[src/rtl/uart_frame_tx_if.sv]
// Handshake and serial-line bundle for uart_frame_tx.
// The master side supplies the payload and start request; the slave side is the transmitter.
interface uart_frame_tx_if #(
  parameter int DATA_W = 288
);
  logic [DATA_W-1:0] data;
  logic              start;
  logic              ready;
  logic              tx;
  logic              byte_done;
  logic              done;

  modport master (
    output data,
    output start,
    input  ready,
    input  tx,
    input  byte_done,
    input  done
  );

  modport slave (
    input  data,
    input  start,
    output ready,
    output tx,
    output byte_done,
    output done
  );
endinterface

[src/rtl/uart_frame_tx.sv]
// Serialises an N-word payload as back-to-back UART bytes (8 data bits, optional parity, 1-2 stops).
// The payload is latched on acceptance, so the source may change data while a frame is in flight.
//
// state | meaning
// IDLE  | line idle high, ready for start
// START | start bit (low) for one bit time
// DATA  | 8 data bits, LSB first
// PAR   | parity bit (only when PARITY != 0)
// STOP  | STOP_BITS high stop bits, then next byte or back to IDLE
`ifndef DEFAULT_CLKS_PER_BIT
`define DEFAULT_CLKS_PER_BIT 16
`endif

module uart_frame_tx #(
  parameter int N              = 9,
  parameter int SIZE           = 32,
  parameter int CLKS_PER_BIT   = `DEFAULT_CLKS_PER_BIT,
  parameter int BYTE_MSB_FIRST = 0,
  parameter int PARITY         = 0,
  parameter int STOP_BITS      = 1
) (
  input logic           clk,
  input logic           rst_n,
  uart_frame_tx_if.slave bus
);

  localparam int DW     = N * SIZE;
  localparam int BPW    = SIZE / 8;
  localparam int NB     = N * BPW;
  localparam int BIT_W  = $clog2(CLKS_PER_BIT);
  localparam int BYTE_W = (NB > 1) ? $clog2(NB) : 1;

  localparam logic [BIT_W-1:0]  BIT_LAST  = BIT_W'(CLKS_PER_BIT - 1);
  localparam logic [BYTE_W-1:0] BYTE_LAST = BYTE_W'(NB - 1);
  localparam logic              STOP_LAST = (STOP_BITS == 2);

  localparam logic [2:0] IDLE  = 3'd0;
  localparam logic [2:0] START = 3'd1;
  localparam logic [2:0] DATA  = 3'd2;
  localparam logic [2:0] PAR   = 3'd3;
  localparam logic [2:0] STOP  = 3'd4;

  logic [2:0]        state_q, state_d;
  logic [BIT_W-1:0]  bit_cnt_q, bit_cnt_d;
  logic [2:0]        bit_idx_q, bit_idx_d;
  logic              stop_cnt_q, stop_cnt_d;
  logic [BYTE_W-1:0] byte_cnt_q, byte_cnt_d;
  logic [DW-1:0]     shadow_q, shadow_d;
  logic [7:0]        shift_q, shift_d;
  logic              par_q, par_d;

  logic [DW-1:0]     ordered;
  logic              bit_tc;
  logic              tx_o;

  // Bytes are rearranged into transmit order at capture, so the shadow just shifts right per byte.
  for (genvar w = 0; w < N; w++) begin : g_word
    for (genvar j = 0; j < BPW; j++) begin : g_byte
      localparam int SRC = (BYTE_MSB_FIRST != 0) ? (BPW - 1 - j) : j;
      assign ordered[w*SIZE + j*8 +: 8] = bus.data[w*SIZE + SRC*8 +: 8];
    end
  end

  assign bit_tc = (bit_cnt_q == '0);

  always_comb begin
    state_d    = state_q;
    bit_cnt_d  = bit_cnt_q;
    bit_idx_d  = bit_idx_q;
    stop_cnt_d = stop_cnt_q;
    byte_cnt_d = byte_cnt_q;
    shadow_d   = shadow_q;
    shift_d    = shift_q;
    par_d      = par_q;

    if (state_q != IDLE) begin
      bit_cnt_d = bit_tc ? BIT_LAST : (bit_cnt_q - BIT_W'(1));
    end

    case (state_q)
      IDLE: begin
        if (bus.start) begin
          state_d    = START;
          bit_cnt_d  = BIT_LAST;
          byte_cnt_d = BYTE_LAST;
          shadow_d   = ordered;
        end
      end
      START: begin
        if (bit_tc) begin
          state_d   = DATA;
          bit_idx_d = 3'd7;
          shift_d   = shadow_q[7:0];
          par_d     = (PARITY == 2) ? ~(^shadow_q[7:0]) : (^shadow_q[7:0]);
          shadow_d  = shadow_q >> 8;
        end
      end
      DATA: begin
        if (bit_tc) begin
          shift_d = shift_q >> 1;
          if (bit_idx_q == 3'd0) begin
            state_d    = (PARITY != 0) ? PAR : STOP;
            stop_cnt_d = STOP_LAST;
          end else begin
            bit_idx_d = bit_idx_q - 3'd1;
          end
        end
      end
      PAR: begin
        if (bit_tc) begin
          state_d    = STOP;
          stop_cnt_d = STOP_LAST;
        end
      end
      STOP: begin
        if (bit_tc) begin
          if (stop_cnt_q == 1'b0) begin
            if (byte_cnt_q == '0) begin
              state_d = IDLE;
            end else begin
              state_d    = START;
              byte_cnt_d = byte_cnt_q - BYTE_W'(1);
            end
          end else begin
            stop_cnt_d = 1'b0;
          end
        end
      end
      default: state_d = IDLE;
    endcase
  end

  always_ff @(posedge clk or negedge rst_n) begin
    if (!rst_n) begin
      state_q    <= IDLE;
      bit_cnt_q  <= '0;
      bit_idx_q  <= '0;
      stop_cnt_q <= 1'b0;
      byte_cnt_q <= '0;
      shadow_q   <= '0;
      shift_q    <= '0;
      par_q      <= 1'b0;
    end else begin
      state_q    <= state_d;
      bit_cnt_q  <= bit_cnt_d;
      bit_idx_q  <= bit_idx_d;
      stop_cnt_q <= stop_cnt_d;
      byte_cnt_q <= byte_cnt_d;
      shadow_q   <= shadow_d;
      shift_q    <= shift_d;
      par_q      <= par_d;
    end
  end

  // tx is decoded from state so that reset drives the line high without waiting for a clock.
  always_comb begin
    tx_o = 1'b1;
    case (state_q)
      START:   tx_o = 1'b0;
      DATA:    tx_o = shift_q[0];
      PAR:     tx_o = par_q;
      default: tx_o = 1'b1;
    endcase
  end

  assign bus.tx        = tx_o;
  assign bus.ready     = (state_q == IDLE);
  assign bus.byte_done = (state_q == STOP) && bit_tc && (stop_cnt_q == 1'b0);
  assign bus.done      = bus.byte_done && (byte_cnt_q == '0);

endmodule
[src/flat_wrapper.sv]
// flat-port wrapper written by rule: the top's interface ports become plain ports
module uart_frame_tx_flat 
#(
  parameter int N              = 9,
  parameter int SIZE           = 32,
  parameter int CLKS_PER_BIT   = `DEFAULT_CLKS_PER_BIT,
  parameter int BYTE_MSB_FIRST = 0,
  parameter int PARITY         = 0,
  parameter int STOP_BITS      = 1
)
  (clk, rst_n, bus_data, bus_start, bus_ready, bus_tx, bus_byte_done, bus_done);
  uart_frame_tx_if bus_i ();
  input logic clk;
  input logic rst_n;
  input wire logic [$bits(bus_i.data)-1:0] bus_data;
  input wire logic [$bits(bus_i.start)-1:0] bus_start;
  output wire logic [$bits(bus_i.ready)-1:0] bus_ready;
  output wire logic [$bits(bus_i.tx)-1:0] bus_tx;
  output wire logic [$bits(bus_i.byte_done)-1:0] bus_byte_done;
  output wire logic [$bits(bus_i.done)-1:0] bus_done;
  assign bus_i.data = bus_data;
  assign bus_i.start = bus_start;
  assign bus_ready = bus_i.ready;
  assign bus_tx = bus_i.tx;
  assign bus_byte_done = bus_i.byte_done;
  assign bus_done = bus_i.done;
  uart_frame_tx #(.N(N), .SIZE(SIZE), .CLKS_PER_BIT(CLKS_PER_BIT), .BYTE_MSB_FIRST(BYTE_MSB_FIRST), .PARITY(PARITY), .STOP_BITS(STOP_BITS)) u_core (.clk(clk), .rst_n(rst_n), .bus(bus_i));
endmodule
[config.mk]
export PLATFORM = ihp-sg13g2
export DESIGN_NAME = uart_frame_tx_flat
export DESIGN_NICKNAME = d
export VERILOG_FILES = /design/src/rtl/uart_frame_tx_if.sv /design/src/rtl/uart_frame_tx.sv /design/src/flat_wrapper.sv
export SDC_FILE = /design/constraint.sdc
export NUM_CORES = 1
export LEC_CHECK = 0
export BUFFER_PORTS_ARGS = -buffer_cell sg13g2_buf_2
export CORE_ASPECT_RATIO = 1.5
export CORE_MARGIN = 20
export CORE_UTILIZATION = 61
export DETAILED_ROUTE_END_ITERATION = 7
export PLACE_DENSITY = 0.93
export SYNTH_ARGS = -nofsm -noshare
export SYNTH_HDL_FRONTEND = slang
export SYNTH_SLANG_ARGS = --single-unit
export TNS_END_PERCENT = 30
[constraint.sdc]
create_clock -name clk -period 3.7 [get_ports clk]
set_input_delay 0.37 -clock clk [delete_from_list [all_inputs] [get_ports clk]]
set_output_delay 0.37 -clock clk [all_outputs]
set_load 0.1 [all_outputs]
==> results of run 1 <==
==> worst min path at each step <==
stage                           end  cells after the start  slack (ps)                  from
2_1_floorplan  u_core.shadow_q[280]                      2         280  u_core.shadow_q[280]
3_5_place_dp   u_core.shadow_q[282]                      2         290  u_core.shadow_q[282]
3_3_place_gp   u_core.shadow_q[287]                      2         290  u_core.shadow_q[287]
4_1_cts        u_core.shadow_q[287]                      3         210         bus_data[287]
5_1_grt        u_core.shadow_q[287]                      3         200         bus_data[287]
6_report       u_core.shadow_q[287]                      3         240         bus_data[287]
==> cells by family (layout without fill, tap and decap cells) <==
logic type      Yosys count  after routing  share of synthesized area [%]
mux                     579            579                           36.6
xor+xnor                  8              8                          0.405
flops                   313            313                           53.4
buf+inv                  95            511                           6.31
simple gates             60             60                           1.90
compound gates           42             42                           1.37
==> layout make-up <==
class | count | area, um2
Timing Repair Buffer | 443 | 3750
Clock inverter | 1 | 5.44
Multi-Input combinational cell | 689 | 11600
Fill cell | 1836 | 13300
Inverter | 17 | 98.0
Clock buffer | 50 | 2070
Sequential cell | 313 | 15300
==> state kept, by name, indices dropped and copies added, names as in the netlist <==
signal	cells
u_core.shadow_q	288
u_core.shift_q	8
u_core.byte_cnt_q	6
u_core.bit_cnt_q	4
u_core.bit_idx_q	3
u_core.state_q	3
u_core.par_q	1
==> through the flow <==
stage	hold slack [ps]	cells	worst slack (ps)	utilization [%]	total power, mW
2_1_floorplan	276	1097	1770	-	10.5
3_3_place_gp	289	1462	1580	66.7	10.9
3_5_place_dp	292	1462	1480	66.7	11.1
4_1_cts	209	1513	1450	71.2	13.9
5_1_grt	201	1513	1310	71.2	14.3
6_report	240	1513	1480	71.2	13.8
==> critical path, delay by kind of cell, from the launching register on <==
kind,cells,cell delay (ps)
multiplexers,2,340
flip-flops,1,190
buffers and inverters,7,1560
==> routing by layer <==
layer   GRT usage (%)  vias to the layer above  share of wire, %  routed length, um
Metal4          0.505                        2               2.6               1420
Metal3           16.2                      156                43              23000
Metal2           27.0                     4622                54              29100
Metal1              -                     5047                 -                  -
Metal5              0                        -             0.017                  9
==> placed cells by master, fill, tap and decap left out, drive strengths merged, types with 3 or more instances in the layout <==
master	instances
a21oi	10
dfrbpq	313
nand3	8
and2	3
buf	493
o21ai	26
nand2	13
nor2	12
nor3	9
mux2	579
xnor2	7
inv	18
nand2b	4
a22oi	5
==> power by group through the flow <==
| stage | Clock, mW | Combinational (mW) | Sequential (mW) |
|---|---|---|---|
| global route | 2.85 | 4.06 | 7.43 |
| detailed placement | 0 | 3.75 | 7.34 |
| CTS | 2.74 | 3.78 | 7.33 |
| floorplan | 0 | 3.46 | 7.08 |
| global placement | 0 | 3.61 | 7.30 |
| finish | 2.73 | 3.78 | 7.32 |
==> impl.org, run 1 <==
** Setup path
- The worst register-to-register path ends at u_core.shadow_q[181].
- On the critical path, the stage with the largest delay is an instance of sg13g2_buf_1.
- Counting stages on the worst path, the most repeated cell is sg13g2_buf_1.
- At the worst endpoint, the arrival time is 2400 ps.
- In this run the critical register-to-register path is launched from u_core.state_q[0].
- Critical path's largest stage delay :: 260 ps
- Worst Reg2Reg Path Length in Cells :: 9
- The worst setup path is captured at a flip-flop.
- STA classifies the critical path startpoint as a flip-flop.
- Endpoint of the most critical setup path :: u_core.shadow_q[181]
- In this run the register-to-register setup slack is 1480 ps.
- Data on the critical path is required at its endpoint by 3880 ps.
- The critical path starts at u_core.state_q[0].
- The critical path goes through buf_1 -> buf_1 -> buf_1 -> buf_1 -> buf_1 -> buf_1 -> buf_1 -> mux2_1 -> mux2_1.
- In this run the worst path has a maximum fanout of 8.
- The worst setup path is of the reg2reg kind.

** Die
- From left edge to right edge, the die measures 217 um.
- In this run the standard cell core region covers 0.0461 mm2.
- Placement Rows :: 69
- The floorplan step defined a die boundary enclosing 0.0664 mm2.
- Initial Utilization :: 62.3%
- Number of well-tap cells placed :: 0
- Floorplan die height :: 306 um
- Ports :: 295

** Cells and area
- Finished layout cell area :: 0.0328 mm2
- Diodes inserted :: 0
- Share of layout cells above drive strength 1 :: 23.2%
- Layout overhead on the synthesized area :: 14.3%
- At the end of the flow, the number of nets in the layout was 1,804.

** Power
- Net Sw Power :: 2.90 mW
- Internal power of the cells :: 10.9 mW
- Sequential group share of total power :: 52.9%
- In this run switching power makes up 21.0% of total power.
- Static Leak :: 1110 nW
- Peak ir drop on the vdd network :: 3990 uV
- Combinational share of power :: 27.3%
- Power spread over the standard cell area amounts to 421 mW/mm2.
- Clock share of power :: 19.7%

** Logic synthesis
- Most numerous cell types in the synthesized netlist :: sg13g2_mux2_1, sg13g2_dfrbpq_1, sg13g2_buf_1
- Counting distinct cell types in the post-synthesis netlist gives 31.
- Most instantiated flip-flop cell in the synthesis netlist :: sg13g2_dfrbpq_1
- Total of warnings raised by yosys :: 1
- Largest cells by area after synthesis :: sg13g2_dfrbpq_1, sg13g2_mux2_1, sg13g2_buf_16, sg13g2_buf_1, sg13g2_buf_8
- Synthesis produced a netlist whose cell count is 1,097.
- Top cell type by total area after synthesis :: sg13g2_dfrbpq_1
- The synthesized netlist occupies a cell area of 0.0287 mm2.
- After synthesis the netlist holds a flip-flop and latch count of 313.
- Library cell with the highest instance count after synthesis :: sg13g2_mux2_1
- Register area share after synthesis :: 53.4%
- Synthesized netlist net count :: 1,388
- The synthesized design devotes to its leading area cell type 53.4% of total area.
- The average instance in the mapped netlist occupies 26.2 um2.

** Clock tree
- CTS saw 313 sinks.
- CTS built an H-tree with a depth of 3.
- The cell sitting at the root of the clock tree is a sg13g2_buf_8.
- Post-CTS setup buffers :: 0
- After clock tree synthesis, the flow added hold-fix buffers numbering 0.
- In this run, CTS created clock tree buffers numbering 49.
- The number of gates resized after CTS was 0.
- CTS max path bufs :: 3
- For the worst-skew pair, the clock arrives at the later sink with an insertion delay of 310 ps.
- Clock slew seen by the registers of the worst setup and hold paths :: 30 ps
- CTS tree :: built

** Hold path
- The min-delay analysis places its worst path in the category in2reg.

** STA
- For the pin with the worst max-slew slack, the measured transition is 431 ps.
- After layout, the worst path uses 60.0% of the clock period.
- Setup repair after global routing left no endpoint under its margin.
- Top achievable clock speed :: 451 MHz
- Counting I/O delays and the setup requirement, the final critical path takes 2220 ps.
- Setup TNS :: 0 ps
- Layout Skew :: 11.0 ps
- Setup violations, final :: 0
- Relative slew slack :: 82.8%
- The final number of hold-violating endpoints is 0.
- The max-fanout violation count came to 0.
- Pins over their slew limit :: 0

** Global routing
- The first global-routing pass estimated 81,100 um of wire.
- In the global route stage, overall resource usage came out at 10.6%.
- Pin count of the biggest net entering global routing :: 9
- Total congestion overflow :: 0
- Via count of the first global-routing pass :: 11,000
- Initial antenna violation count :: 0

** Detailed routing
- Number of nets with antenna violations after detailed routing :: 0
- Total via count in the routed design :: 9,827
- The first TritonRoute pass finished after 4 iterations.
- Wire length per cell after detailed routing :: 35.4 um
- Routed via count divided by cell count :: 6.50
- Total wire length :: 53,600 um
- Initial drt markers :: 482
- Drt drc :: 0

** Status
- The run finished with clean final reports.

** Placed design
- The congestion estimate from routability-driven global placement came to 0.596.
- Input and output buffers added on the ports amount to 294.
- Placed Area :: 0.0307 mm2
- Once detailed placement completed, the half-perimeter wirelength came to 42,300 um.

** Run
- Max-cap violations in this run came to 0.
Note: power is estimated with default switching activity, not from simulation.
==> run 2, diff against run 1 <==
--- a/config.mk
+++ b/config.mk
@@ -8,9 +8,9 @@
 export BUFFER_PORTS_ARGS = -buffer_cell sg13g2_buf_2
 export CORE_ASPECT_RATIO = 1.5
 export CORE_MARGIN = 20
-export CORE_UTILIZATION = 61
+export CORE_UTILIZATION = 57
 export DETAILED_ROUTE_END_ITERATION = 7
-export PLACE_DENSITY = 0.93
+export PLACE_DENSITY = 0.88
 export SYNTH_ARGS = -nofsm -noshare
 export SYNTH_HDL_FRONTEND = slang
 export SYNTH_SLANG_ARGS = --single-unit
==> constraint.sdc (replaced) <==
create_clock -name clk -period 2.27 [get_ports clk]
set_input_delay 0.227 -clock clk [delete_from_list [all_inputs] [get_ports clk]]
set_output_delay 0.227 -clock clk [all_outputs]
set_load 0.1 [all_outputs]
==> impl.org, run 2 (same netlist as run 1, synthesis figures left out) <==
** Setup path
- The worst setup path is launched from a flip-flop.
- The startpoint identified for the worst register-to-register timing path is u_core.bit_cnt_q[0].
- In this design, the stage delay of the slowest critical-path cell is 300 ps.
- Endpoint kind of the worst setup timing path :: flip-flop
- Among cell families on the critical path, the largest total delay comes from buffers and inverters.
- Buffers plus inverters on the worst setup path :: 4
- Critical-path cell with the highest stage delay :: sg13g2_or4_1
- For flop-to-flop paths, the worst setup slack is 480 ps.
- The signal on the critical path passes through or4_1 -> mux2_1 -> nor3_2 -> buf_8 -> buf_1 -> buf_1 -> buf_1 -> mux2_1.
- Cell count along the critical path :: 8
- Reg-to-Reg End :: u_core.shadow_q[278]
- Worst-path maximum fanout :: 8
- For the worst setup path, the data arrival time is 1970 ps.
- Cell occurring most often along the worst timing path :: sg13g2_buf_1
- Launching instance or port of the critical path :: u_core.bit_cnt_q[0]
- Worst Reg2Reg Path Length in Cells :: 8
- The setup path with the least slack is of type reg2reg.
- Data on the critical path is required at its endpoint by 2450 ps.

** Die
- After floorplanning, the core was sized to cover 0.0498 mm2.
- Number of well-tap cells placed :: 0
- In this run the core area contains 72 standard-cell rows.
- In this run the count of I/O pins placed on the die edge is 295.
- Horizontal die dimension :: 223 um
- Initial Utilization :: 57.7%
- In this run the vertical extent of the chip is 315 um.
- The die covers 0.0703 mm2.

** STA
- The final-report max-slew violation count is 0.
- Hold violation count in the final report :: 0
- Setup violations, final :: 0
- Setup total negative slack on the finished layout was measured at 0 ps.
- The worst pin sits at a relative slew slack of 81.9%.
- Subtracting the final worst setup slack from the clock period gives 1790 ps.
- Transition time of the tightest slew-check pin :: 455 ps
- Final worst hold slack :: 86.6 ps
- In the finished design, the share of the clock period the worst path needs comes to 78.9%.
- Unrepaired setup endpoints after global routing :: no
- The max-fanout violation count is 0.
- Setup slack of the critical path after layout :: 479 ps
- For this run, the top clock speed supported by timing is 558 MHz.
- Layout Skew :: 9.65 ps

** Power
- For this design the static power due to leakage is 1340 nW.
- Pwr/cell area :: 683 mW/mm2
- IR analysis of the VDD net gives a maximum drop of 6340 uV.

** Global routing
- The first global-routing pass estimated 78,800 um of wire.
- Global routing used 9.68% of the available tracks.
- Via count of the first global-routing pass :: 10,800
- Global Route Metal2 Usage :: 24.7%
- Metal4 GRT Util :: 0.0694%
- Total congestion overflow :: 0
- Initial antenna violation count :: 0
- Most heavily used metal layer in global routing :: Metal2
- Entering global routing, the biggest net connects 9 pins.
- Grt Metal3 use :: 15.1%

** Detailed routing
- Summed over all layers, the routed wires come to 52,200 um.
- Across all layers, the routed design uses 9,778 vias.
- Initial drt markers :: 490
- Drt pass-1 iters :: 4
- Routed via count divided by cell count :: 6.42
- After detailed routing, the average wire length per cell comes to 34.3 um.
- Drt drc :: 0
- Number of nets with antenna violations after detailed routing :: 0

** Hold path
- Worst hold path type :: in2reg
- Counting instances, the worst hold path has a depth of 3.
- Terminating pin of the worst hold path :: u_core.shadow_q[284]
- Hold Crit Start :: bus_data[284]

** Cells and area
- Final cell utilization of the core :: 66.2%
- Final std cells w/o fill :: 1,522
- The register with the most flip-flops in the layout has 288 of them.
- Registers take 0.0153 mm2.
- The layout has 2,102 filler cells.
- Leaving out fill and tap cells, the most frequent cell in the layout is sg13g2_mux2_1.
- Summing all multi-input logic gate instances after layout gives 0.0116 mm2.
- Diodes inserted :: 0
- Share of layout cells above drive strength 1 :: 24.0%
- Layout overhead on the synthesized area :: 14.8%
- The largest registers in the layout are u_core.shadow_q x288, u_core.shift_q x8, u_core.byte_cnt_q x6.
- Commonest cells after routing, fill and taps aside :: sg13g2_mux2_1, sg13g2_dfrbpq_1, sg13g2_buf_2
- Number of nets at the end of the flow :: 1,813
- Counting flops per register, the top entry is u_core.shadow_q.

** Placed design
- Place WS :: 464 ps
- Final weighted congestion of routability-driven global placement :: 0.569
- Total half-perimeter wirelength after legalization and detailed placement :: 41,200 um
- After detailed placement, the design holds a cell count of 1,471.
- I/O Buffers :: 294

** Clock tree
- Counting along the longest clock path gives a buffer depth of 3.
- CTS built an H-tree with a depth of 3.
- Clock latency on the worst-skew pair, taken at its later pin, is 310 ps.
- Gates resized during post-CTS repair numbered 0.
- Clock-pin slew was measured on the worst setup and hold paths at 30 ps.
- The tree is rooted in a sg13g2_buf_8.
- TritonCTS built the clock tree.
- Number of hold buffers added after cts :: 0
- Post-CTS setup buffers :: 0
- Clock tree synthesis found a total of 313 sinks.
- CTS buffer count :: 49

** Run
- Max-cap violations in this run came to 0.

** Status
- Status :: finished, final reports clean
-- run 2: routing by layer --
metal	wire length [um]	share of wire, %
Metal4	741	1.4
Metal2	28400	54
Metal5	3	0.0057
Metal3	23000	44
-- run 2: report_power, final --
part | total, mW | internal [mW] | switching [mW]
clock | 4.44 | 2.91 | 1.53
combinational | 6.14 | 3.97 | 2.17
sequential | 11.9 | 11.0 | 0.955
total | 22.5 | 17.8 | 4.66
-- run 2: final cells by class --
class,instances,area share (%)
multi-input combinational,689,35.1
clock inverter,1,0.0165
clock buffer,50,6.29
timing repair buffer,452,11.8
sequential,313,46.5
inverter,17,0.297
-- run 2: how the worst max path moves through the flow --
stage                           endpoint  slack [ps]
global route         u_core.shadow_q[94]         340
floorplan                       bus_done         480
global placement     u_core.shadow_q[87]         550
finish              u_core.shadow_q[278]         480
CTS                  u_core.shadow_q[93]         450
detailed placement   u_core.shadow_q[87]         460
-- run 2: tightest hold or removal path: stages --
cell and delay, ps:
sg13g2_buf_2 60, sg13g2_nand2_1 40, sg13g2_o21ai_1 40
-- run 2: metrics by stage --
step	power (mW)	instance area (um2)
2_1_floorplan	17.2	28700
3_3_place_gp	17.8	30900
3_5_place_dp	18.1	30900
4_1_cts	22.6	32900
5_1_grt	23.4	32900
6_report	22.5	32900
